--- src/rtl/counter_sequencer_pkg.sv ---
// Shared definitions for the counter sequencer: parameter defaults and the
// FSM state encoding used by the top-level controller.
package counter_sequencer_pkg;

    localparam int WIDTH_DEF        = 8;
    localparam int STALL_CYCLES_DEF = 16;

    typedef logic [2:0] state_t;

    localparam state_t ST_IDLE  = 3'd0;
    localparam state_t ST_LOAD  = 3'd1;
    localparam state_t ST_RUN   = 3'd2;
    localparam state_t ST_PAUSE = 3'd3;
    localparam state_t ST_DONE  = 3'd4;
    localparam state_t ST_CLR   = 3'd5;
    localparam state_t ST_ERR   = 3'd6;

endpackage

--- src/rtl/counter_stall_monitor.sv ---
// Watchdog for the external counter: counts consecutive running cycles in
// which ctr_count did not move and flags the cycle that reaches the limit.
module counter_stall_monitor
    import counter_sequencer_pkg::*;
#(
    parameter int WIDTH        = WIDTH_DEF,
    parameter int STALL_CYCLES = STALL_CYCLES_DEF
) (
    input  logic             i_clock,
    input  logic             i_clear_n,
    input  logic [WIDTH-1:0] i_ctr_count,
    input  logic             i_run_active,
    input  logic             i_load,
    output logic             o_stall
);

    localparam int CW = $clog2(STALL_CYCLES + 1);
    localparam logic [CW-1:0] STALL_TC  = CW'(STALL_CYCLES - 1);
    localparam logic [CW-1:0] STALL_MAX = CW'(STALL_CYCLES);

    logic [WIDTH-1:0] r_prev;
    logic [CW-1:0]    r_cnt;
    logic             w_same;

    assign w_same = (i_ctr_count == r_prev);

    // Remember last cycle's counter value to detect movement.
    always_ff @(posedge i_clock or negedge i_clear_n) begin
        if (!i_clear_n) begin
            r_prev <= '0;
        end else begin
            r_prev <= i_ctr_count;
        end
    end

    // Unchanged-cycle counter; held (not cleared) while the counter is idle.
    always_ff @(posedge i_clock or negedge i_clear_n) begin
        if (!i_clear_n) begin
            r_cnt <= '0;
        end else if (i_load || !w_same) begin
            r_cnt <= '0;
        end else if (i_run_active && (r_cnt != STALL_MAX)) begin
            r_cnt <= r_cnt + 1'b1;
        end
    end

    // Stall fires on the unchanged running cycle that completes the window.
    always_comb begin
        o_stall = i_run_active && w_same && (r_cnt == STALL_TC);
    end

endmodule

--- src/rtl/counter_sequencer.sv ---
// Sequencer for an external loadable up-counter: load a preset, run to a
// limit, pulse done; supports pause, abort, auto-reload and a stall watchdog.
//
//   state | meaning
//   IDLE  | waiting for start, counter untouched
//   LOAD  | ctr_load asserted, counter takes preset this edge
//   RUN   | counting until ctr_count == limit
//   PAUSE | counting suspended, resume with start
//   DONE  | one-cycle done pulse, optional reload
//   CLR   | one-cycle ctr_clear after abort
//   ERR   | watchdog tripped, wait for abort
module counter_sequencer
    import counter_sequencer_pkg::*;
#(
    parameter int WIDTH        = WIDTH_DEF,
    parameter int STALL_CYCLES = STALL_CYCLES_DEF
) (
    input  logic             i_clock,
    input  logic             i_clear_n,
    input  logic             i_start,
    input  logic             i_stop,
    input  logic             i_abort,
    input  logic             i_auto_reload,
    input  logic [WIDTH-1:0] i_preset,
    input  logic [WIDTH-1:0] i_limit,
    input  logic [WIDTH-1:0] i_ctr_count,
    output logic             o_ctr_clear,
    output logic             o_ctr_load,
    output logic [WIDTH-1:0] o_ctr_data,
    output logic             o_ctr_run,
    output logic             o_busy,
    output logic             o_done,
    output logic             o_stalled,
    output logic [7:0]       o_reload_cnt
);

    state_t           r_state;
    state_t           w_state_next;
    logic [WIDTH-1:0] r_preset_q;
    logic [WIDTH-1:0] r_limit_q;
    logic             r_auto_q;
    logic [7:0]       r_reload_cnt;
    logic             w_at_limit;
    logic             w_stall;
    logic             w_start_job;
    logic             w_reload;

    assign w_at_limit  = (i_ctr_count == r_limit_q);
    assign w_start_job = (r_state == ST_IDLE) && !i_abort && i_start;
    assign w_reload    = (r_state == ST_DONE) && !i_abort && r_auto_q && !i_stop;

    // State register.
    always_ff @(posedge i_clock or negedge i_clear_n) begin
        if (!i_clear_n) begin
            r_state <= ST_IDLE;
        end else begin
            r_state <= w_state_next;
        end
    end

    // Next-state logic; abort always wins, then stop, then start.
    always_comb begin
        w_state_next = r_state;
        case (r_state)
            ST_IDLE: begin
                if (i_abort)      w_state_next = ST_CLR;
                else if (i_start) w_state_next = ST_LOAD;
            end
            ST_LOAD: begin
                if (i_abort) w_state_next = ST_CLR;
                else         w_state_next = ST_RUN;
            end
            ST_RUN: begin
                if (i_abort)         w_state_next = ST_CLR;
                else if (w_at_limit) w_state_next = ST_DONE;
                else if (i_stop)     w_state_next = ST_PAUSE;
                else if (w_stall)    w_state_next = ST_ERR;
            end
            ST_PAUSE: begin
                if (i_abort)                w_state_next = ST_CLR;
                else if (i_start && !i_stop) w_state_next = ST_RUN;
            end
            ST_DONE: begin
                if (i_abort)       w_state_next = ST_CLR;
                else if (w_reload) w_state_next = ST_LOAD;
                else               w_state_next = ST_IDLE;
            end
            ST_CLR: w_state_next = ST_IDLE;
            ST_ERR: begin
                if (i_abort) w_state_next = ST_CLR;
            end
            default: w_state_next = ST_IDLE;
        endcase
    end

    // Job parameters captured at start, plus the saturating reload counter.
    always_ff @(posedge i_clock or negedge i_clear_n) begin
        if (!i_clear_n) begin
            r_preset_q   <= '0;
            r_limit_q    <= '0;
            r_auto_q     <= 1'b0;
            r_reload_cnt <= '0;
        end else if (w_start_job) begin
            r_preset_q   <= i_preset;
            r_limit_q    <= i_limit;
            r_auto_q     <= i_auto_reload;
            r_reload_cnt <= '0;
        end else if (w_reload && (r_reload_cnt != 8'hFF)) begin
            r_reload_cnt <= r_reload_cnt + 8'd1;
        end
    end

    // Output decode; ctr_run drops combinationally at the limit so the
    // counter can never step past it.
    always_comb begin
        o_ctr_load   = (r_state == ST_LOAD);
        o_ctr_clear  = (r_state == ST_CLR);
        o_done       = (r_state == ST_DONE);
        o_busy       = (r_state != ST_IDLE);
        o_stalled    = (r_state == ST_ERR);
        o_ctr_run    = (r_state == ST_RUN) && !w_at_limit;
        o_ctr_data   = r_preset_q;
        o_reload_cnt = r_reload_cnt;
    end

    counter_stall_monitor #(
        .WIDTH        (WIDTH),
        .STALL_CYCLES (STALL_CYCLES)
    ) u_stall_monitor (
        .i_clock      (i_clock),
        .i_clear_n    (i_clear_n),
        .i_ctr_count  (i_ctr_count),
        .i_run_active (o_ctr_run),
        .i_load       (o_ctr_load),
        .o_stall      (w_stall)
    );

endmodule

--- config.mk ---
export PLATFORM = asap7
export DESIGN_NAME = counter_sequencer
export DESIGN_NICKNAME = d
export VERILOG_FILES = /design/src/rtl/counter_sequencer_pkg.sv /design/src/rtl/counter_stall_monitor.sv /design/src/rtl/counter_sequencer.sv
export SDC_FILE = /design/constraint.sdc
export NUM_CORES = 1
export LEC_CHECK = 0
export BUFFER_PORTS_ARGS = -buffer_cell BUFx2_ASAP7_75t_R
export CORE_UTILIZATION = 50
export CORNER = TC
export CTS_CLUSTER_SIZE = 10
export DETAILED_ROUTE_END_ITERATION = 7
export MAX_ROUTING_LAYER = M5
export PLACE_DENSITY = 0.75
export SETUP_SLACK_MARGIN = 5.0
export SYNTH_ARGS = -nofsm -noshare
export SYNTH_HDL_FRONTEND = slang
export SYNTH_SLANG_ARGS = --single-unit
--- constraint.sdc ---
# times in ps, capacitances in fF
create_clock -name i_clock -period 364 [get_ports i_clock]
set_clock_uncertainty 20 [all_clocks]
set_input_delay 54.6 -clock i_clock [delete_from_list [all_inputs] [get_ports i_clock]]
set_output_delay 54.6 -clock i_clock [all_outputs]
set_load 1 [all_outputs]
# Word level (Yosys, flattened, before mapping)
# Index checks and enable logic that the tools add are counted.
[totals] output_inout_bits=22 elab_cells=62 in_bits=30 regBits=41
[classes] eq_ne=15 n_addsub=2 reduce_logical=21 mux=17
[op_table] op="two-way mux 3 bit" n=11
[op_table] op="case mux 3 bit (6 select lines)" n=1
[op_table] op="== test 8 bit" n=2
[op_table] op="two-way mux 8 bit" n=2
[op_table] op="logical AND 1 bit" n=11
[op_table] op="two-way mux 5 bit" n=2
[op_table] op="== test 3 bit (second input constant)" n=3
[op_table] op="adder 8 x 1 -> 8 bit (second input constant)" n=1
[op_table] op="!= test 8 bit (second input constant)" n=1
[op_table] op="== test 3 x 2 -> 1 bit (second input constant)" n=2
[op_table] op="!= test 3 bit (second input constant)" n=2
[op_table] op="adder 5 x 1 -> 5 bit (second input constant)" n=1
[op_table] op="== test 5 x 4 -> 1 bit (second input constant)" n=1
[op_table] op="!= test 5 x 4 -> 1 bit (second input constant)" n=1
[op_table] op="!= test 5 bit (second input constant)" n=1
[op_table] op="logical NOT 1 bit" n=4
[op_table] op="AND reduction 4 bit" n=1
[op_table] op="nonzero test 2 bit" n=2
[op_table] op="== test 3 x 1 -> 1 bit (second input constant)" n=1
[op_table] op="logical NOT 3 bit" n=1
[op_table] op="nonzero test 3 bit" n=1
[op_table] op="!= test 2 bit (second input constant)" n=1
[op_table] op="logical OR 1 bit" n=1
[op_table] op="two-way mux 1 bit" n=1

# Longest topological paths before layout
# Gate-level depths: netlist of the first run.
[logic_depth] word_depth=10 depth_mapped=7 depth_no_buf=6

# Hierarchy
# A second synthesis of the first run with hierarchy kept.
[hier_totals] cells_unflattened=216 hier_area_um2=33.082
[modules_own_cells] module="counter_sequencer" area_per_inst_um2=24.115 cells_each=167 n_inst=1 seq_area_each_um2=10.614
[modules_own_cells] module="counter_stall_monitor" area_per_inst_um2=8.967 cells_each=49 n_inst=1 seq_area_each_um2=4.928

# Worst setup path after synthesis of the first run
# OpenSTA, ideal clock, no wires.
[synth_timing] kind="reg-to-reg" start="reg r_state[1]" end="reg r_reload_cnt[5] (netlist: o_reload_cnt[5])" setup_time_ps=20.0 required_ps=324.0 path_slack_ps=51.4 path_buffers=1 stages_incl_launch_ff=8 arrival_time_ps=272.6 period_less_slack_ps=312.6 cell_sequence="DFFASRHQNx1 > NAND2x1 > OR5x1 > AO21x1 > BUFx3 > OR3x1 > OAI21x1 > AND3x2"
[synth_between] elab_chain_cells=6 word_cells_on_any_way=10 cone_classes="eq/ne: 1; mux: 1; reduce/logical: 8"
[synth_rtl] item="from (decl)" line_no="counter_sequencer.sv:37" text="state_t r_state;"
[synth_rtl] item="from (signal assigned)" line_no="counter_sequencer.sv:57" text="r_state <= w_state_next;"
[synth_rtl] item="== test 3 bit" line_no="counter_sequencer.sv:50" text="assign w_reload = (r_state == ST_DONE) && !i_abort && r_auto_q && !i_stop;"
[synth_rtl] item="logical AND 1 bit (3 in a row)" line_no="counter_sequencer.sv:50"
[synth_rtl] item="logical AND 1 bit" line_no="counter_sequencer.sv:108" text="end else if (w_reload && (r_reload_cnt != 8'hFF)) begin"
[synth_rtl] item="nonzero test 2 bit (no line)"
[synth_rtl] item="to (signal assigned)" line_no="counter_sequencer.sv:109" text="r_reload_cnt <= r_reload_cnt + 8'd1;"
[synth_rtl] item="to (decl)" line_no="counter_sequencer.sv:42" text="logic [7:0] r_reload_cnt;"
# Several ways; a longest one is shown, not always the timed one.
# A chain may end at the register's enable or synchronous reset.

# Worst setup path after layout of the first run
[layout_timing] start="reg r_limit_q[3]" end="out o_ctr_run"
[layout_between] elab_chain_cells=3
[layout_rtl] item="from (decl)" line_no="counter_sequencer.sv:40" text="logic [WIDTH-1:0] r_limit_q;"
[layout_rtl] item="from (signal assigned)" line_no="counter_sequencer.sv:105" text="r_limit_q <= i_limit;"
[layout_rtl] item="== test 8 bit" line_no="counter_sequencer.sv:48" text="assign w_at_limit = (i_ctr_count == r_limit_q);"
[layout_rtl] item="logical NOT 1 bit" line_no="counter_sequencer.sv:121" text="o_ctr_run = (r_state == ST_RUN) && !w_at_limit;"
[layout_rtl] item="logical AND 1 bit" line_no="counter_sequencer.sv:121"
[layout_rtl] item="to (decl)" line_no="counter_sequencer.sv:30" text="output logic o_ctr_run,"
# No other way between the ends.

==> results of run 1 <==
## state kept, by name, indices dropped and copies added, names as in the netlist
signal,count
r_limit_q,8
u_stall_monitor.r_cnt,5
u_stall_monitor.r_prev,8
r_auto_q,1
o_ctr_data,8
o_reload_cnt,8
r_state,3
## cell usage after synthesis, types with 2 or more instances
master | number | area share, %
BUFx3 | 3 | 0.83
BUFx2 | 4 | 0.92
NAND2x1 | 5 | 1.4
OR3x1 | 13 | 3.6
OR5x1 | 2 | 0.73
OAI21x1 | 6 | 2.2
AO21x1 | 24 | 6.6
AND3x1 | 14 | 3.9
OR2x2 | 2 | 0.55
NOR3x1 | 2 | 1.0
XNOR2x1 | 9 | 5.0
AND2x2 | 13 | 3.6
DFFASRHQNx1 | 41 | 49
INVx1 | 26 | 3.6
XOR2x2 | 10 | 5.0
NOR2x1 | 13 | 3.6
AND4x2 | 2 | 0.73
OR4x1 | 2 | 0.64
OA21x2 | 5 | 1.6
## per-stage QoR
| step | worst slack [ps] | cell area [um2] |
|---|---|---|
| finish | 19.2 | 40.9 |
| global route | 6.55 | 40.9 |
| CTS | 17.8 | 40.9 |
| detailed placement | 37.8 | 38.5 |
| global placement | 43.0 | 38.5 |
| floorplan | 51.4 | 33.5 |
## path summary, 6_finish.rpt
kind	to	cells past startpoint
min in group i_clock	o_ctr_data[4]	3
max	o_ctr_run	5
min	o_reload_cnt[5]	1
max in group asynchronous	u_stall_monitor.r_prev[4]	1
max reg2reg	r_state[0]	6
min reg2reg	o_ctr_data[0]	2
## per-layer routing
layer | wire [um] | up-vias
M1 | - | 869
M2 | 211 | 1188
M3 | 293 | 115
M4 | 38 | 41
M5 | 36 | 0
M6 | 0 | 0
M7 | 0 | -
## layout make-up
cell class | count | area share, %
Timing Repair Buffer | 80 | 14.6
Multi-Input combinational cell | 132 | 34.7
Clock buffer | 7 | 1.25
Clock inverter | 1 | 0.214
Sequential cell | 41 | 38.0
Tie cell | 41 | 4.39
Tap cell | 58 | 4.14
Inverter | 26 | 2.78
## kinds of logic (layout without fill, tap and decap cells)
group,count (synthesis),count (layout),share of synthesized area [%]
and+or+nand+nor,72,72,21.0
AOI/OAI and AO/OA,41,41,13.6
DFF,41,41,48.9
buffers and inverters,35,114,6.33
xor gates and xnor gates,19,19,10.0
other,1,41,0.138
## layout by cell type (no fill, tap or decap), types with 9 or more instances in the layout
cell type     n
AND2x2       13
AND3x1       14
AO21x1       24
BUFx2        83
DFFASRHQNx1  41
INVx1        26
NOR2x1       13
OR3x1        13
TIEHIx1      41
XNOR2x1       9
XOR2x2       10
## critical path: stages (launching register included)
cell,delay [ps]
DFFASRHQNx1,75
XOR2x2,39
AND4x2,41
AO21x1,29
INVx1,11
BUFx2,20
## repair_timing
action                    in CTS  in global routing
hold buffers                  25                  0
hold endpoints to repair      17                  0
resized for setup              0                  0
## power groups by stage
stage	clock [uW]	sequential (uW)	combinational, uW
finish	63.9	207	222
CTS	64.7	207	223
global placement	0	211	216
floorplan	0	202	176
global route	68.2	210	234
detailed placement	0	211	218
==> impl_metrics.tcl, run 1 <==
set metrics [dict create \
    status "finished clean" \
    finalPower_uw 493 \
    worst_slew_pin_slew_ps 179 \
    utilization_pct 65.8 \
    cts_tree "built" \
    via_count 2213 \
    grt-busiest-layer "M3" \
    critPathCaptureType "primary output" \
    drt.antenna.violating_nets 0 \
    syn2layout_area_growth_pct 28.7 \
    io_pins 52 \
    drive_above_1_share_pct 38.4 \
    period_minus_slack_ps 345 \
    cts_buffers 5 \
    grt_use_total_pct 9.74 \
    gp_congestion 0.568 \
    yosysWarnings 1 \
    crit_fanout 3 \
    grt.m3_usage_pct 15.7 \
    power_density_nw_per_um2 12100 \
    worstSetupPathType "register to primary output" \
    wl_per_cell_um 1.50 \
    clkTransAtPathRegs_ps 38 \
    p_comb_share_pct 45.0 \
    crit_start "r_limit_q[3]" \
    maxCapViolations 0 \
    final-hold-violation-count 0 \
    drtPass1Iterations 3 \
    grt-ovfl-total 0 \
    fill_cells 351 \
    fin_crit_sh_pct 94.7 \
    grt_setup_unrepaired "false" \
    synth_cells 209 \
    internal_power_uw 317 \
    clockPowerShare_pct 13.0 \
    seqPwrFrac_pct 42.0 \
    final_nets 357 \
    grt_pass1_wl_um 954 \
    clk_latency_ps 54 \
    coreArea_um2 62.2 \
    clock_path_buffers 2 \
    die_h_um 9.97 \
    r2r_setup_slack_ps 46 \
    avgSynthCellArea_um2 0.152 \
    netlist_area_um2 31.8 \
    worst_slew_margin_rel_pct 44.2 \
    clock_sinks 41 \
    numPortBuffers 51 \
    grt_max_degree 42 \
    hold_slack_ps 7.34 \
    final.setup.tns_ps 0 \
    total_leakage_power_uw 0.0272 \
    setup_viol 0 \
    arrival_ps 270 \
    fmax_ghz 2.90 \
    min_path_type "input port to asynchronous set/reset pin" \
    switching_power_uw 176 \
    die_area_um2 99.4 \
    regArea_um2 15.5 \
    routed_wl_um 579 \
    fin_cells 386 \
    r2r-start "u_stall_monitor.r_prev[1]" \
    swShare_pct 35.8 \
    ys_async_sr_fraction_pct 100 \
    hpwl_um 417 \
    first_global_vias 2165 \
    drt_iter0_markers 29 \
    seq_area_frac_synth_pct 48.9 \
    ys_types 32 \
    grt_use_m2_pct 15.4 \
    cp-start-kind "register" \
    maxSlewViolCount 0 \
    post-place-cells 353 \
    initial_core_util_pct 51.1 \
    drc 0 \
    cts_setup_buffers 0 \
    required_ps 289 \
    m4_usage_pct 2.05 \
    peakVddDrop_mv 2.46 \
    viasPerCell 5.73 \
    synth_ff_type "DFFASRHQNx1" \
    multi_input_area_um2 14.2 \
    ys_ff_latch 41 \
    rows 29 \
    cts_root_buf "BUFx2" \
    die-width_um 9.97 \
    cts-htree-levels 2 \
    n_antenna_cell 0 \
]
Note: power is estimated with default switching activity, not from simulation.
==> run 2: changes to the inputs <==
Settings changed: CORE_ASPECT_RATIO set to 0.9, HOLD_SLACK_MARGIN set to 12.0.
==> run 2 against run 1 <==
Combinational power grew 3%. Design area rose by 3.7%. Clock power rose by 35%. Final cell count increased by 3.6%. Critical endpoint unchanged.
==> impl_metrics.tcl, run 2 (same netlist as run 1, synthesis figures left out) <==
set metrics [dict create \
    drt.antenna.violating_nets 0 \
    cts_tree "built" \
    die_h_um 9.56 \
    post-place-cells 348 \
    layout_commonest_cell "BUFx2" \
    critPathCaptureType "primary output" \
    wl_per_cell_um 1.44 \
    required_ps 289 \
    final-hold-violation-count 0 \
    die-width_um 10.4 \
    io_pins 52 \
    drt_iter0_markers 45 \
    viasPerCell 5.87 \
    cts-resized-gates 0 \
    min_path_type "input port to register" \
    routed_wl_um 576 \
    numPortBuffers 51 \
    maxSlewViolCount 0 \
    power_density_nw_per_um2 12200 \
    cts-htree-levels 2 \
    fin_cells 400 \
    r2r_setup_slack_ps 42 \
    grt_pass1_wl_um 982 \
    clock_path_buffers 2 \
    worst_slew_pin_slew_ps 178 \
    die_area_um2 99.5 \
    coreArea_um2 61.0 \
    fin_crit_sh_pct 94.4 \
    gp_congestion 0.602 \
    final_nets 375 \
    grt_use_total_pct 9.86 \
    period_minus_slack_ps 344 \
    clock_sinks 41 \
    setup_viol 0 \
    cp-start-kind "register" \
    peakVddDrop_mv 2.68 \
    grt-ovfl-total 0 \
    grt_max_degree 42 \
    worstSetupPathType "register to primary output" \
    final_cell_mix "99 x BUFx2, 41 x DFFASRHQNx1, 41 x TIEHIx1, 26 x INVx1, 24 x AO21x1" \
    rows 27 \
    grt_setup_unrepaired "false" \
    cts_root_buf "BUFx2" \
    clk_latency_ps 54 \
    final.setup.tns_ps 0 \
    worst_slew_margin_rel_pct 44.5 \
    fmax_ghz 2.91 \
    drive_above_1_share_pct 41.6 \
    drtPass1Iterations 3 \
    maxCapViolations 0 \
    arrival_ps 269 \
    initial_core_util_pct 52.1 \
    via_count 2347 \
    finalPower_uw 518 \
    n_antenna_cell 0 \
    clkTransAtPathRegs_ps 37 \
    first_global_vias 2280 \
    multi_input_area_um2 14.2 \
    cts_buffers 5 \
    syn2layout_area_growth_pct 33.5 \
    hpwl_um 411 \
    utilization_pct 69.5 \
    drc 0 \
    status "finished clean" \
    crit_fanout 3 \
    total_leakage_power_uw 0.0290 \
    fill_cells 313 \
    regArea_um2 15.5 \
]
## run 2: cell types whose count changed in the layout (fill, tap and decap cells not counted), sizes merged
cell  before  now
BUF       87  106
INV       27   26
## run 2: through the flow
stage	worst slack (ps)	cell area, um2	hold slack [ps]
2_1_floorplan	51.4	33.5	13.4
6_report	20.2	42.4	15.6
4_1_cts	19.0	42.2	12.1
5_1_grt	10.1	42.4	12.6
3_3_place_gp	39.2	38.3	45.6
3_5_place_dp	34.0	38.3	46.1
## run 2: final timing paths
kind                           startpoint                         to  depth (start not counted)
setup / recovery             r_limit_q[1]                  o_ctr_run                          5
min in group asynchronous       i_clear_n               r_limit_q[2]                          2
hold reg to reg             o_ctr_data[4]              o_ctr_data[4]                          2
setup reg to reg               r_state[0]            o_reload_cnt[5]                          7
max in group asynchronous       i_clear_n            o_reload_cnt[6]                          2
hold / removal             i_ctr_count[2]  u_stall_monitor.r_prev[2]                          3
## run 2: metal layers
| metal | GRT usage, % | vias up | wire length, um | share of wire, % |
|---|---|---|---|---|
| M4 | 2.30 | 36 | 43 | 7.5 |
| M7 | - | - | 0 | 0 |
| M5 | 3.14 | 0 | 31 | 5.4 |
| M2 | 16.8 | 1269 | 224 | 39 |
| M1 | - | 906 | - | - |
| M6 | - | 0 | 0 | 0 |
| M3 | 14.9 | 136 | 277 | 48 |
## run 2: repair_timing
action,4_1_cts,5_1_grt
hold buffers,40,3
endpoints found under the setup margin,1,0
endpoints found under the hold margin,27,3
setup buffers,1,0
## run 2: area by class of cell
type                            count  area share (%)
Clock buffer                        8            2.17
Inverter                           26            2.68
Multi-Input combinational cell    132            33.4
Sequential cell                    41            36.7
Tap cell                           54            3.71
Tie cell                           41            4.23
Timing Repair Buffer               98            17.1
## run 2: critical path, stage by stage (launching register included)
cell and delay, ps:
DFFASRHQNx1 72, XOR2x2 39, AND4x2 42, AO21x1 31
INVx1 11, BUFx2 20
## run 2: power breakdown
part	internal, uW	switching, uW
logic	129	99.6
registers	170	34.0
clock network	43.8	42.4
total	342	176
